### src/rtl/mem_arbiter_pkg.sv
// Shared definitions for the cache/memory line arbiter: FSM states,
// grant identifiers and line geometry.
package mem_arbiter_pkg;

   localparam int unsigned BEATS_PER_LINE = 4;

   typedef enum logic [1:0] {
      ARB_IDLE = 2'd0,
      ARB_BEAT = 2'd1,
      ARB_DONE = 2'd2
   } arb_state_t;

   typedef enum logic {
      ARB_GRANT_IC = 1'b0,
      ARB_GRANT_DC = 1'b1
   } arb_grant_t;

endpackage

### src/rtl/mem_arbiter_rr.sv
// Two-way round-robin picker (bit 0 = icache, bit 1 = dcache).
// Purely combinational; the last-grant pointer is held by the caller.
module mem_arb_rr
   import mem_arbiter_pkg::*;
(
   input  logic [1:0] req,
   input  arb_grant_t last_grant,
   output logic [1:0] grant
);

   always_comb begin
      grant = '0;
      if (req[0] && req[1]) begin
         grant = (last_grant == ARB_GRANT_IC) ? 2'b10 : 2'b01;
      end else begin
         grant = req;
      end
   end

endmodule

### src/rtl/mem_arbiter.sv
// Line-fill/write-back arbiter: grants one cache at a time and serializes
// its 128-bit line into word beats over a valid/ack memory handshake.
module mem_arbiter
   import mem_arbiter_pkg::*;
#(
   parameter int unsigned ADDR_WIDTH = 20,
   parameter int unsigned LINE_WIDTH = 128,
   parameter int unsigned WORD_WIDTH = 32
) (
   input  logic                  clk,
   input  logic                  reset,
   input  logic                  ic_req,
   input  logic                  ic_we,
   input  logic [ADDR_WIDTH-1:0] ic_addr,
   input  logic [LINE_WIDTH-1:0] ic_wdata,
   output logic                  ic_ready,
   output logic [LINE_WIDTH-1:0] ic_rdata,
   input  logic                  dc_req,
   input  logic                  dc_we,
   input  logic [ADDR_WIDTH-1:0] dc_addr,
   input  logic [LINE_WIDTH-1:0] dc_wdata,
   output logic                  dc_ready,
   output logic [LINE_WIDTH-1:0] dc_rdata,
   output logic                  mem_valid_out,
   output logic                  mem_we_out,
   output logic [ADDR_WIDTH-1:0] mem_addr_out,
   output logic [WORD_WIDTH-1:0] mem_wdata_out,
   input  logic                  mem_ack_in,
   input  logic [WORD_WIDTH-1:0] mem_rdata_in
);

   localparam int unsigned BW = $clog2(BEATS_PER_LINE);
   localparam logic [BW-1:0] LAST_BEAT = BW'(BEATS_PER_LINE - 1);
   localparam logic [ADDR_WIDTH-1:0] LINE_MASK = ~ADDR_WIDTH'(BEATS_PER_LINE - 1);

   arb_state_t            state_q, state_d;
   arb_grant_t            id_q, last_q;
   logic                  we_q, abort_q;
   logic [BW-1:0]         beat_q;
   logic [ADDR_WIDTH-1:0] line_addr_q;
   logic [LINE_WIDTH-1:0] wdata_q, rbuf_q, rbuf_next;
   logic [1:0]            grant;
   logic                  granted_req, stop;

   mem_arb_rr u_rr (
      .req        ({dc_req, ic_req}),
      .last_grant (last_q),
      .grant      (grant)
   );

   assign granted_req = (id_q == ARB_GRANT_DC) ? dc_req : ic_req;
   // Once the owner drops its request the transfer ends after the current beat
   assign stop        = abort_q || !granted_req;

   always_comb begin
      rbuf_next = rbuf_q;
      rbuf_next[beat_q*WORD_WIDTH +: WORD_WIDTH] = mem_rdata_in;
   end

   always_comb begin
      state_d = state_q;
      case (state_q)
         ARB_IDLE: if (|grant) state_d = ARB_BEAT;
         ARB_BEAT: begin
            if (mem_ack_in) begin
               if (stop)                    state_d = ARB_IDLE;
               else if (beat_q == LAST_BEAT) state_d = ARB_DONE;
            end
         end
         ARB_DONE: state_d = ARB_IDLE;
         default:  state_d = ARB_IDLE;
      endcase
   end

   always_ff @(posedge clk) begin
      if (reset) begin
         state_q     <= ARB_IDLE;
         id_q        <= ARB_GRANT_IC;
         last_q      <= ARB_GRANT_IC;
         we_q        <= 1'b0;
         abort_q     <= 1'b0;
         beat_q      <= '0;
         line_addr_q <= '0;
         wdata_q     <= '0;
         rbuf_q      <= '0;
         ic_rdata    <= '0;
         dc_rdata    <= '0;
      end else begin
         state_q <= state_d;
         case (state_q)
            ARB_IDLE: begin
               if (|grant) begin
                  id_q        <= grant[1] ? ARB_GRANT_DC : ARB_GRANT_IC;
                  last_q      <= grant[1] ? ARB_GRANT_DC : ARB_GRANT_IC;
                  we_q        <= grant[1] ? dc_we : ic_we;
                  line_addr_q <= (grant[1] ? dc_addr : ic_addr) & LINE_MASK;
                  wdata_q     <= grant[1] ? dc_wdata : ic_wdata;
                  beat_q      <= '0;
                  abort_q     <= 1'b0;
               end
            end
            ARB_BEAT: begin
               if (!granted_req) abort_q <= 1'b1;
               if (mem_ack_in) begin
                  beat_q <= beat_q + 1'b1;
                  if (!we_q) rbuf_q <= rbuf_next;
                  // Publish the line together with the final beat so rdata is valid with ready
                  if (!we_q && !stop && beat_q == LAST_BEAT) begin
                     if (id_q == ARB_GRANT_DC) dc_rdata <= rbuf_next;
                     else                      ic_rdata <= rbuf_next;
                  end
               end
            end
            default: ;
         endcase
      end
   end

   assign ic_ready      = (state_q == ARB_DONE) && (id_q == ARB_GRANT_IC);
   assign dc_ready      = (state_q == ARB_DONE) && (id_q == ARB_GRANT_DC);
   assign mem_valid_out = (state_q == ARB_BEAT);
   assign mem_we_out    = mem_valid_out && we_q;
   assign mem_addr_out  = mem_valid_out ? (line_addr_q | ADDR_WIDTH'(beat_q)) : '0;
   assign mem_wdata_out = mem_valid_out ? wdata_q[beat_q*WORD_WIDTH +: WORD_WIDTH] : '0;

endmodule

### config.mk
export PLATFORM = ihp-sg13g2
export DESIGN_NAME = mem_arbiter
export DESIGN_NICKNAME = d
export VERILOG_FILES = /design/src/rtl/mem_arbiter_pkg.sv /design/src/rtl/mem_arbiter_rr.sv /design/src/rtl/mem_arbiter.sv
export SDC_FILE = /design/constraint.sdc
export NUM_CORES = 1
export LEC_CHECK = 0
export ABC_AREA = 1
export BUFFER_PORTS_ARGS = -buffer_cell sg13g2_buf_4
export CAP_MARGIN = 20
export CORE_MARGIN = 24
export CORE_UTILIZATION = 57
export CTS_CLUSTER_DIAMETER = 60
export DETAILED_ROUTE_END_ITERATION = 6
export PLACE_DENSITY = 0.88
export SYNTH_ARGS = -nofsm -noshare
export SYNTH_HDL_FRONTEND = slang
export SYNTH_HIERARCHICAL = 1
export SYNTH_SLANG_ARGS = --single-unit
export TNS_END_PERCENT = 20
### constraint.sdc
create_clock -name clk -period 1.5 [get_ports clk]
set_input_delay 0.375 -clock clk [delete_from_list [all_inputs] [get_ports clk]]
set_output_delay 0.375 -clock clk [all_outputs]
set_load 0.1 [all_outputs]
---- Word level (Yosys, flattened, before mapping) ----
Index checks and enable logic that the tools add are counted.
operators by class
  $add $sub $neg .......................... 2
  multiply operators ...................... 0
  divide/modulo/power cells ............... 0
  order comparisons ....................... 0
  equality and inequality tests ........... 7
  shifts and indexed selects .............. 3
  muxes and demuxes ....................... 21
  bitwise gates (word level) .............. 3
  reduce and logical (&&, ||, !) cells .... 20
operator list
  operator                   count
  $bwmux 128                 1
  $mux 128                   1
  $shift 32x34->128 const A  1
  $shiftx 128x8->32          1
  $shiftx 32x34->128         1
  $mux 20                    2
  $neg 7->34                 1
  $mux 32                    1
  $or 20x2->20               1
  $mux 2                     8
  $reduce_and 3->1           4
  $pmux 2 s2                 2
  $reduce_and 4->1           2
  $logic_and 1x1->1          6
  $mux 1                     5
  $eq 2x2->1 const B         2
  $ne 2x2->1 const B         2
  $logic_not 1->1            3
  $ne 3x1->1 const B         1
  $add 2x1->2 const B        1
  $eq 2x1->1 const B         1
  $logic_not 2->1            1
  $ne 2x1->1 const B         1
  $not 1->1                  2
  5 further kinds            5
storage, ports and cells
  flip-flop bits (word level) ............. 537
  latch bits .............................. 0
  RAM bits ................................ 0
  bits in read-only memories .............. 0
  bits of input ports ..................... 335
  word-level logic and storage cells ...... 66
  memories ................................ 0

---- Logic depth before layout (Yosys ltp) ----
Gate-level depths: netlist of run 1.
  depth after elaboration ................. 7
  mapped depth ............................ 13
  gate-level depth less buffers ........... 9

---- By module ----
The synthesis of run 1 kept the hierarchy.
modules (own cells, without submodules)
  module       instances  cells each  area each (µm²)
  mem_arbiter  1          3611        54725.3
  mem_arb_rr   1          5           58.1

---- Worst setup path before layout of run 1 ----
No wires, ideal clock.
  path kind ............................... reg2out
  start point ............................. register beat_q[1]
  end point ............................... output port mem_wdata_out[10]
  arrival time ............................ 1.398 ns
  path slack .............................. -0.273 ns
  cell stages (with the launch flop) ...... 8
  buffers on the path ..................... 4
  cells stage by stage .................... dfrbpq_1 -> buf_8 -> nor2_1 -> buf_4 -> buf_2 -> buf_2 -> a22oi_1 -> a21oi_1
on the way
  cells in the longest elaborated chain, start to end .. 2
ends and longest elaborated chain
  item                    RTL line            text
  start, declared         mem_arbiter.sv:39   logic [BW-1:0] beat_q;
  start signal, assigned  mem_arbiter.sv:105  beat_q <= beat_q + 1'b1;
  $shiftx 128x8->32       mem_arbiter.sv:124  assign mem_wdata_out = mem_valid_out ? wdata_q[beat_q*WORD_WIDTH +: WORD_WIDTH] : '0;
  $mux 32                 mem_arbiter.sv:124
  end, declared           mem_arbiter.sv:27   output logic [WORD_WIDTH-1:0] mem_wdata_out,
Every way passes these cells.

---- Worst setup path after layout of run 1 ----
  start point ............................. register beat_q[0]
  end point ............................... output port mem_wdata_out[27]
Same word-level chain as after synthesis.

==> results.sh, run 1 <==
export IMPL_die_area_um2=128200
export IMPL_syn_cell_area_um2=54790
export IMPL_h_tree_depth=4
export IMPL_period_needed_ps=1780
export IMPL_port_buffers=642
export IMPL_start_util_pct=57.80
export IMPL_ys_types=26
export IMPL_path_cells="nor2_2, buf_8, buf_16, buf_16, a22oi_1, a21oi_2, buf_8"
export IMPL_setup_tns_ps=-7909
export IMPL_final_layout_size_suffix_gt1_share_pct=32.56
export IMPL_p_int_mw=33.14
export IMPL_start_kind="register"
export IMPL_ys_flop_type="dfrbpq_1"
export IMPL_syn_inst=3616
export IMPL_yosys_warnings=4
export IMPL_die_h_um=358.0
export IMPL_root_buffer="buf_16"
export IMPL_synth_top_area_share_pct=48.02
export IMPL_clock_sinks=537
export IMPL_core_area_um2=94790
export IMPL_fmax_mhz=561.9
export IMPL_syn2layout_area_growth_pct=40.60
export IMPL_track_usage_pct=16.75
export IMPL_p_switching_mw=9.446
export IMPL_clockBufferDepth=3
export IMPL_critPathMaxFanout=6
export IMPL_postCtsHoldBufs=0
export IMPL_drtAntennaViolNets=0
export IMPL_yosysTopAreaCell="dfrbpq_1"
export IMPL_report_final_slew_viol_count=0
export IMPL_outcome="finished, violations left"
export IMPL_synth_area_per_cell_um2=15.15
export IMPL_timing_worst_setup_path_type="reg2out"
export IMPL_hold_path_class="in2reg"
export IMPL_antenna_found_initial=0
export IMPL_rsz0062_at_grt="true"
export IMPL_drv_fanout=1
export IMPL_stdcell_count=5243
export IMPL_power_density_nw_per_um2=553.0
export IMPL_finish_utilization_pct=81.26
export IMPL_grt_start_max_net_pins=17
export IMPL_cp_data_arrival_time_ps=1400
export IMPL_via_per_inst=6.060
export IMPL_gp_congestion=0.6504
export IMPL_grt_pass1_wl_um=241800
export IMPL_taps=0
export IMPL_maxCapViolCount=0
export IMPL_synthTopCellsByCount="a21oi_1, dfrbpq_1, nand2_1"
export IMPL_post_place_cells=5094
export IMPL_violations="max-fanout violations, negative setup slack"
export IMPL_ys_ff_latch=537
export IMPL_p_comb_share_pct=15.8
export IMPL_slowest_stage="dfrbpq_2"
export IMPL_routedWlPerCell_um=34.11
export IMPL_netSwitchingFraction_pct=22.18
export IMPL_drt_pass1_iter_count=5
export IMPL_cts_buffers_inserted=91
export IMPL_required_ps=1120
export IMPL_clkLatencyLatePin_ps=340
export IMPL_finalNetCount=5548
export IMPL_drc=0
export IMPL_p_leak_nw=1917
export IMPL_cts_tree="done"
export IMPL_seq_area_frac_synth_pct=48.02
export IMPL_grt_ovfl_total=0
export IMPL_drt_initial_drc_count=3234
export IMPL_maxSlewHeadroom_pct=87.77
export IMPL_pwr_share_clk_pct=34.7
export IMPL_seqPwrFrac_pct=49.6
export IMPL_setup_viol=122
export IMPL_dpl_hpwl_um=126900
export IMPL_crit_path_end_kind="output port"
export IMPL_critPathMaxStageDelay_ps=240
export IMPL_worst_slack_ps=-279.7
export IMPL_fp_row_count=81
export IMPL_finalCritPeriodShare_pct=118.6
export IMPL_yosys_cell_count_top_type="a21oi_1"
export IMPL_clock_skew_ps=9.491
export IMPL_grt_pass1_vias=29860
export IMPL_diodes=0
export IMPL_die_w_um=358.0
export IMPL_wl_um=178800
export IMPL_synth_area_leaders="dfrbpq_1, a21oi_1, nor2_2"
export IMPL_power_mw=42.59
export IMPL_vias=31770
export IMPL_cts_clk_slew_worst_paths_ps=30
export IMPL_ir_drop_mv=17.77
export IMPL_pin_count=647
export IMPL_hold_viol=0
export IMPL_n_fill_cell=3276
export IMPL_tightest_slew_ps=306.7
==> power groups by stage <==
stage | sequential [mW] | clock (mW) | combinational, mW
finish | 21.1 | 14.8 | 6.72
floorplan | 21.1 | 0 | 3.39
CTS | 21.0 | 14.6 | 6.05
detailed placement | 21.2 | 0 | 5.66
global route | 21.1 | 15.2 | 7.08
global placement | 21.1 | 0 | 5.49
==> worst max-delay path, delay by kind of cell, from the launching register on <==
family                 cells  cell delay (ps)
DFF                        1              240
buffers and inverters      4              390
AOI/OAI and AO/OA          2              360
and+or+nand+nor            1               80
==> registers in the layout, indices dropped and copies added (netlist names), 2 cells and up <==
register and cells:
line_addr_q 18, state_q 2, dc_rdata 128, ic_rdata 128
wdata_q 128, rbuf_q 128, beat_q 2
==> per-layer routing <==
metal	up-vias	share of wire (%)	wire [um]	global-route usage [%]
Metal1	14680	-	-	-
Metal2	14780	45	80940	40.00
Metal3	2246	44	79140	27.01
Metal4	73	9.9	17710	1.288
Metal5	-	0.58	1031	0.04272
==> what timing repair did <==
item / CTS / global route
hold endpoints to repair: 0 / 0
endpoints found under the setup margin: 153 / 402
cloned: 0 / 0
setup buffers: 7 / 21
pin swaps: 29 / 35
resized for setup: 109 / 86
==> logic make-up after synthesis <==
group	Yosys count	share of synthesized area, %
other cells	1	0.01325
simple gates	1675	28.51
compound gates	777	13.08
flops	537	48.02
buf+inv	626	10.38
==> layout make-up <==
| type | instances | area, um2 | area share (%) |
|---|---|---|---|
| Timing Repair Buffer | 1259 | 17080 | 22.18 |
| Clock buffer | 104 | 4587 | 5.955 |
| Multi-Input combinational cell | 2452 | 23150 | 30.05 |
| Inverter | 335 | 1874 | 2.433 |
| Tie cell | 537 | 3897 | 5.060 |
| Clock inverter | 19 | 127.0 | 0.1649 |
| Sequential cell | 537 | 26310 | 34.16 |
==> metrics by stage <==
stage	area, um2	worst slack (ps)	hold slack (ps)
after floorplan	58860	-126.6	277.3
final	77030	-279.7	228.1
after CTS	76300	-192.8	180.8
after global routing	77030	-369.0	155.0
after detailed placement	70710	-153.4	302.0
after global placement	70660	-53.45	288.9
==> path summary, 6_finish.rpt <==
kind	start	to	slack (ps)	cells past startpoint
max	beat_q[0]$_SDFFE_PP0P_	mem_wdata_out[27]	-280	7
min	reset	rbuf_q[76]$_SDFFE_PP0P_	230	2
max reg2reg	last_q$_SDFFE_PP0P_	beat_q[1]$_SDFFE_PP0P_	-150	9
min reg2reg	rbuf_q[95]$_SDFFE_PP0P_	rbuf_q[95]$_SDFFE_PP0P_	310	2
==> layout by cell type, fill, tap and decap left out, types with 113 or more instances in the layout <==
cell      count
nor3_1      142
buf_1       344
o21ai_1     166
nor2_1      288
nand2_1     346
buf_8       167
buf_4       625
inv_1       335
buf_2       114
nor2b_2     259
tiehi       537
buf_16      113
dfrbpq_1    533
nor2b_1     164
nor2_2      338
a21oi_1     510
Note: power is estimated with default switching activity, not from simulation.
==> run 2, diff against run 1 <==
SYNTH_HIERARCHICAL = unset   (was 1)
==> results.sh, run 2 <==
export IMPL_root_buffer="buf_16"
export IMPL_syn_inst=3418
export IMPL_yosys_warnings=1
export IMPL_violations="max-fanout violations, negative setup slack"
export IMPL_critPathMaxStageDelay_ps=210
export IMPL_synthTopCellsByCount="nand2_1, dfrbpq_1, a21oi_1"
export IMPL_synth_area_leaders="dfrbpq_1, nand2_1, a21oi_1"
export IMPL_setup_viol=298
export IMPL_metal4_length_um=15550
export IMPL_n_fill_cell=3247
export IMPL_drt_metal2_wl_um=78970
export IMPL_drt_initial_drc_count=3042
export IMPL_clock_sinks=537
export IMPL_drc=0
export IMPL_diodes=0
export IMPL_maxSlewHeadroom_pct=87.72
export IMPL_stdcell_count=5052
export IMPL_seq_area_frac_synth_pct=47.81
export IMPL_track_usage_pct=17.03
export IMPL_grt_pass1_wl_um=245900
export IMPL_multiInputGateArea_um2=23580
export IMPL_route_metal3_wl_um=80190
export IMPL_grt_pass1_vias=30440
export IMPL_die_w_um=358.7
export IMPL_cts_clk_slew_worst_paths_ps=30
export IMPL_final_layout_size_suffix_gt1_share_pct=31.65
export IMPL_via_per_inst=6.206
export IMPL_timing_worst_setup_path_type="reg2out"
export IMPL_fmax_mhz=575.9
export IMPL_clock_skew_ps=21.56
export IMPL_pin_count=647
export IMPL_clkLatencyLatePin_ps=350
export IMPL_maxCapViolCount=0
export IMPL_finalNetCount=5359
export IMPL_dpl_hpwl_um=129800
export IMPL_power_mw=42.07
export IMPL_finalCritPeriodShare_pct=115.8
export IMPL_port_buffers=642
export IMPL_hold_viol=0
export IMPL_die_h_um=358.7
export IMPL_ir_drop_mv=21.09
export IMPL_drt_pass1_iter_count=5
export IMPL_slowest_stage="dfrbpq_2"
export IMPL_crit_path_end_kind="output port"
export IMPL_cts_tree="done"
export IMPL_gp_congestion=0.6626
export IMPL_finish_utilization_pct=81.33
export IMPL_path_cells="buf_8, nor2_2, buf_8, buf_8, a22oi_1, a21oi_2, buf_8"
export IMPL_start_kind="register"
export IMPL_drtAntennaViolNets=0
export IMPL_report_final_slew_viol_count=0
export IMPL_outcome="finished, violations left"
export IMPL_clockBufferDepth=3
export IMPL_mostFrequentLayoutCells="nand2_1, buf_4, tiehi"
export IMPL_core_area_um2=95090
export IMPL_ys_flop_type="dfrbpq_1"
export IMPL_period_needed_ps=1736
export IMPL_hold_ws_ps=203.5
export IMPL_post_place_cells=4887
export IMPL_pre_cts_slack_ps=-297.6
export IMPL_routedWlPerCell_um=34.90
export IMPL_syn2layout_area_growth_pct=40.53
export IMPL_h_tree_depth=4
export IMPL_power_density_nw_per_um2=544.1
export IMPL_wl_um=176300
export IMPL_worst_slack_ps=-236.4
export IMPL_seq_area_um2=26320
export IMPL_antenna_found_initial=0
export IMPL_hold_path_class="in2reg"
export IMPL_postCtsHoldBufs=0
export IMPL_die_area_um2=128700
export IMPL_cp_data_arrival_time_ps=1360
export IMPL_synth_area_per_cell_um2=16.10
export IMPL_yosys_cell_count_top_type="nand2_1"
export IMPL_fp_row_count=81
export IMPL_critPathMaxFanout=8
export IMPL_cts_buffers_inserted=93
export IMPL_syn_cell_area_um2=55030
export IMPL_final_common_cell="nand2_1"
export IMPL_ys_ff_latch=537
export IMPL_required_ps=1120
export IMPL_taps=0
export IMPL_rsz0062_at_grt="true"
export IMPL_synth_top_area_share_pct=47.81
export IMPL_ys_types=27
export IMPL_drv_fanout=1
export IMPL_critPathMostFrequentCell="buf_8"
export IMPL_vias=31350
export IMPL_grt_ovfl_total=0
export IMPL_tightest_slew_ps=308.0
export IMPL_start_util_pct=57.87
export IMPL_yosysTopAreaCell="dfrbpq_1"
export IMPL_p_leak_nw=1946
export IMPL_grt_start_max_net_pins=17
-- run 2: changes by cell type after synthesis, moves of 59 or more --
cell	previous run	this run
nand2_1	350	689
nor2b_1	183	72
nor2_2	330	1
nor3_1	149	35
inv_1	327	135
a21o_1	0	59
nand2b_1	0	72
a21oi_1	546	460
nand2b_2	0	200
nor2_1	296	56
nand3_1	88	5
nand4_1	3	256
-- run 2: what timing repair did --
item                                    in CTS  in global routing
setup buffers                               23                 20
cloned                                       0                  0
pin swaps                                   38                 24
resized for setup                          146                 62
endpoints found under the setup margin     272                365
-- run 2: final timing paths --
kind                          startpoint  slack (ps)                        end  cells past startpoint
hold reg to reg   rbuf_q[2]$_SDFFE_PP0P_         290     rbuf_q[2]$_SDFFE_PP0P_                      2
hold / removal              dc_wdata[88]         200   wdata_q[88]$_SDFFE_PP0P_                      3
setup / recovery  beat_q[0]$_SDFFE_PP0P_        -240          mem_wdata_out[18]                      7
setup reg to reg  beat_q[0]$_SDFFE_PP0P_        -150  dc_rdata[70]$_SDFFE_PP0P_                     14
-- run 2: power breakdown --
| part | switching (mW) | internal, mW | total [mW] |
|---|---|---|---|
| clock network | 5.00 | 10.1 | 15.1 |
| logic | 3.76 | 2.40 | 6.16 |
| registers | 0.329 | 20.5 | 20.8 |
-- run 2: kinds of logic after synthesis --
kind of cell,synth area share [%]
AOI/OAI and AO/OA,13.82
other,0.01319
buffers and inverters,9.988
DFF,47.81
and+or+nand+nor,28.37
-- run 2: worst max-delay path: cells and delay by family, from the launching register on --
kind / cells / cell delay, ps
AO/OA/AOI/OAI: 2 / 240
buffers and inverters: 4 / 450
AND/OR/NAND/NOR: 1 / 130
flip-flops: 1 / 210
-- run 2: layout make-up --
| type | count | area share, % |
|---|---|---|
| clock buffers | 107 | 6.107 |
| clock inverters | 16 | 0.1502 |
| inverters | 141 | 1.039 |
| multi-input cells | 2411 | 30.49 |
| flip-flops and latches | 537 | 34.03 |
| tie cells | 537 | 5.040 |
| repair buffers | 1303 | 23.15 |
-- run 2: layer usage --
layer | up-vias | global-route usage [%] | part of all wire [%]
Metal5 | - | 0.3906 | 0.91
Metal3 | 2082 | 27.98 | 45
Metal1 | 14600 | - | -
Metal4 | 105 | 1.815 | 8.8
Metal2 | 14570 | 39.11 | 45
-- run 2: through the flow --
| stage | area [um2] | TNS [ps] |
|---|---|---|
| 5_1_grt | 77330 | -36830 |
| 6_report | 77330 | -22650 |
| 3_3_place_gp | 70770 | -36920 |
| 2_1_floorplan | 59210 | -2570 |
| 3_5_place_dp | 70790 | -41140 |
| 4_1_cts | 76760 | -6950 |
==> run 3, diff against run 2 <==
clock period = 1.8 ns   (was 1.5 ns; I/O delays follow)
==> results.sh, run 3 (synthesized netlist as in run 2, its figures left out) <==
export IMPL_outcome="finished, violations left"
export IMPL_violations="max-fanout violations, negative setup slack"
export IMPL_via_per_inst=5.994
export IMPL_power_density_nw_per_um2=459.6
export IMPL_gp_congestion=0.6708
export IMPL_worst_slack_ps=-28.10
export IMPL_vias=29860
export IMPL_p_switching_mw=7.202
export IMPL_clock_sinks=537
export IMPL_die_w_um=358.7
export IMPL_clkLatencyLatePin_ps=340
export IMPL_drc=0
export IMPL_drt_initial_drc_count=2424
export IMPL_setup_viol=2
export IMPL_grt_ovfl_total=0
export IMPL_hold_path_class="in2reg"
export IMPL_antenna_found_initial=0
export IMPL_pin_count=647
export IMPL_start_kind="register"
export IMPL_post_place_cells=4851
export IMPL_die_area_um2=128700
export IMPL_dpl_hpwl_um=128400
export IMPL_port_buffers=642
export IMPL_clockBufferDepth=3
export IMPL_root_buffer="buf_16"
export IMPL_tightest_slew_ps=376.1
export IMPL_drt_pass1_iter_count=5
export IMPL_path_buf_inv=5
export IMPL_hold_ws_ps=285.3
export IMPL_grt_start_max_net_pins=17
export IMPL_timing_worst_setup_path_type="reg2out"
export IMPL_setup_tns_ps=-48.94
export IMPL_grt_pass1_wl_um=234400
export IMPL_ir_drop_mv=18.88
export IMPL_netSwitchingFraction_pct=20.99
export IMPL_drv_fanout=1
export IMPL_fp_row_count=81
export IMPL_path_cells="buf_1, nor2_2, buf_8, buf_8, buf_8, a22oi_1, a21oi_2, buf_8"
export IMPL_routedWlPerCell_um=33.33
export IMPL_finalNetCount=5294
export IMPL_fmax_mhz=547.0
export IMPL_clock_skew_ps=14.19
export IMPL_power_mw=34.32
export IMPL_track_usage_pct=16.29
export IMPL_h_tree_depth=4
export IMPL_syn2layout_area_growth_pct=35.67
export IMPL_rsz0062_at_grt="true"
export IMPL_core_area_um2=95090
export IMPL_p_comb_share_pct=13.6
export IMPL_maxSlewHeadroom_pct=85.00
export IMPL_diodes=0
export IMPL_wl_um=166000
export IMPL_crit_family="buffers and inverters"
export IMPL_cp_data_arrival_time_ps=1380
export IMPL_cts_clk_slew_worst_paths_ps=20
export IMPL_finalCritPeriodShare_pct=101.6
export IMPL_drtAntennaViolNets=0
export IMPL_die_h_um=358.7
export IMPL_mostFrequentLayoutCells="nand2_1, buf_4, tiehi"
export IMPL_maxCapViolCount=0
export IMPL_final_common_cell="nand2_1"
export IMPL_report_final_slew_viol_count=0
export IMPL_period_needed_ps=1828
export IMPL_slowest_stage="dfrbpq_2"
export IMPL_start_util_pct=57.87
export IMPL_stdcell_count=4982
export IMPL_cts_tree="done"
export IMPL_critPathMaxFanout=6
export IMPL_seqPwrFrac_pct=50.5
export IMPL_cts_buffers_inserted=91
export IMPL_postCtsHoldBufs=0
export IMPL_p_int_mw=27.11
export IMPL_taps=0
export IMPL_grt_pass1_vias=29370
export IMPL_pwr_share_clk_pct=36.0
export IMPL_critPathMostFrequentCell="buf_8"
export IMPL_hold_viol=0
export IMPL_p_leak_nw=2020
export IMPL_critPathMaxStageDelay_ps=200
export IMPL_required_ps=1350
export IMPL_crit_path_end_kind="output port"
export IMPL_final_layout_size_suffix_gt1_share_pct=28.16
-- run 3: cell count changes in the layout (fill, tap and decap cells not counted), sizes merged --
cell,before,now
buf,1410,1346
inv,157,151
-- run 3: tightest hold or removal path, stage by stage --
cell	delay, ps
buf_4	60
nand2_1	30
a21oi_1	50
-- run 3: timing repair --
| action | in CTS | in global routing |
|---|---|---|
| endpoints found under the setup margin | 53 | 50 |
| gates resized for setup | 105 | 30 |
| setup buffers | 11 | 6 |
| pin swaps | 16 | 18 |
-- run 3: final timing paths --
kind | startpoint | end | slack [ps] | cells after the start
worst max-delay path | beat_q[0]$_SDFFE_PP0P_ | mem_wdata_out[20] | -30 | 8
worst min-delay path | dc_addr[18] | line_addr_q[18]$_SDFFE_PP0P_ | 290 | 3
worst max register to register | beat_q[0]$_SDFFE_PP0P_ | ic_rdata[80]$_SDFFE_PP0P_ | 120 | 13
worst min register to register | rbuf_q[68]$_SDFFE_PP0P_ | rbuf_q[68]$_SDFFE_PP0P_ | 290 | 2
-- run 3: layout make-up --
class / count / area [um2]
Clock inverter: 10 / 68.95
Clock buffer: 106 / 4699
Multi-Input combinational cell: 2411 / 23420
Sequential cell: 537 / 26310
Timing Repair Buffer: 1240 / 15450
Tie cell: 537 / 3897
Inverter: 141 / 807.4
Fill cell: 3550 / 20430
-- run 3: metrics by stage --
| step | setup WS [ps] | instance area, um2 | util [%] |
|---|---|---|---|
| 2_1_floorplan | -174.7 | 58920 | - |
| 6_report | -28.10 | 74660 | 78.51 |
| 3_5_place_dp | -13.22 | 68880 | 72.44 |
| 5_1_grt | -135.5 | 74660 | 78.51 |
| 3_3_place_gp | 10.63 | 68860 | 72.42 |
| 4_1_cts | -31.74 | 74450 | 78.30 |
-- run 3: per-layer routing --
| layer | wire length, um | track usage (%) | vias up |
|---|---|---|---|
| Metal2 | 75850 | 37.33 | 13740 |
| Metal1 | - | - | 14450 |
| Metal4 | 11350 | 1.264 | 46 |
| Metal5 | 797 | 0.1967 | - |
| Metal3 | 78050 | 27.37 | 1624 |
-- run 3: power by group through the flow --
stage	registers [mW]	clock network [mW]	logic, mW
after global routing	17.4	12.8	4.95
after global placement	17.4	0	4.04
final	17.3	12.3	4.65
after floorplan	17.3	0	2.63
after detailed placement	17.4	0	4.16
after CTS	17.3	12.3	4.42
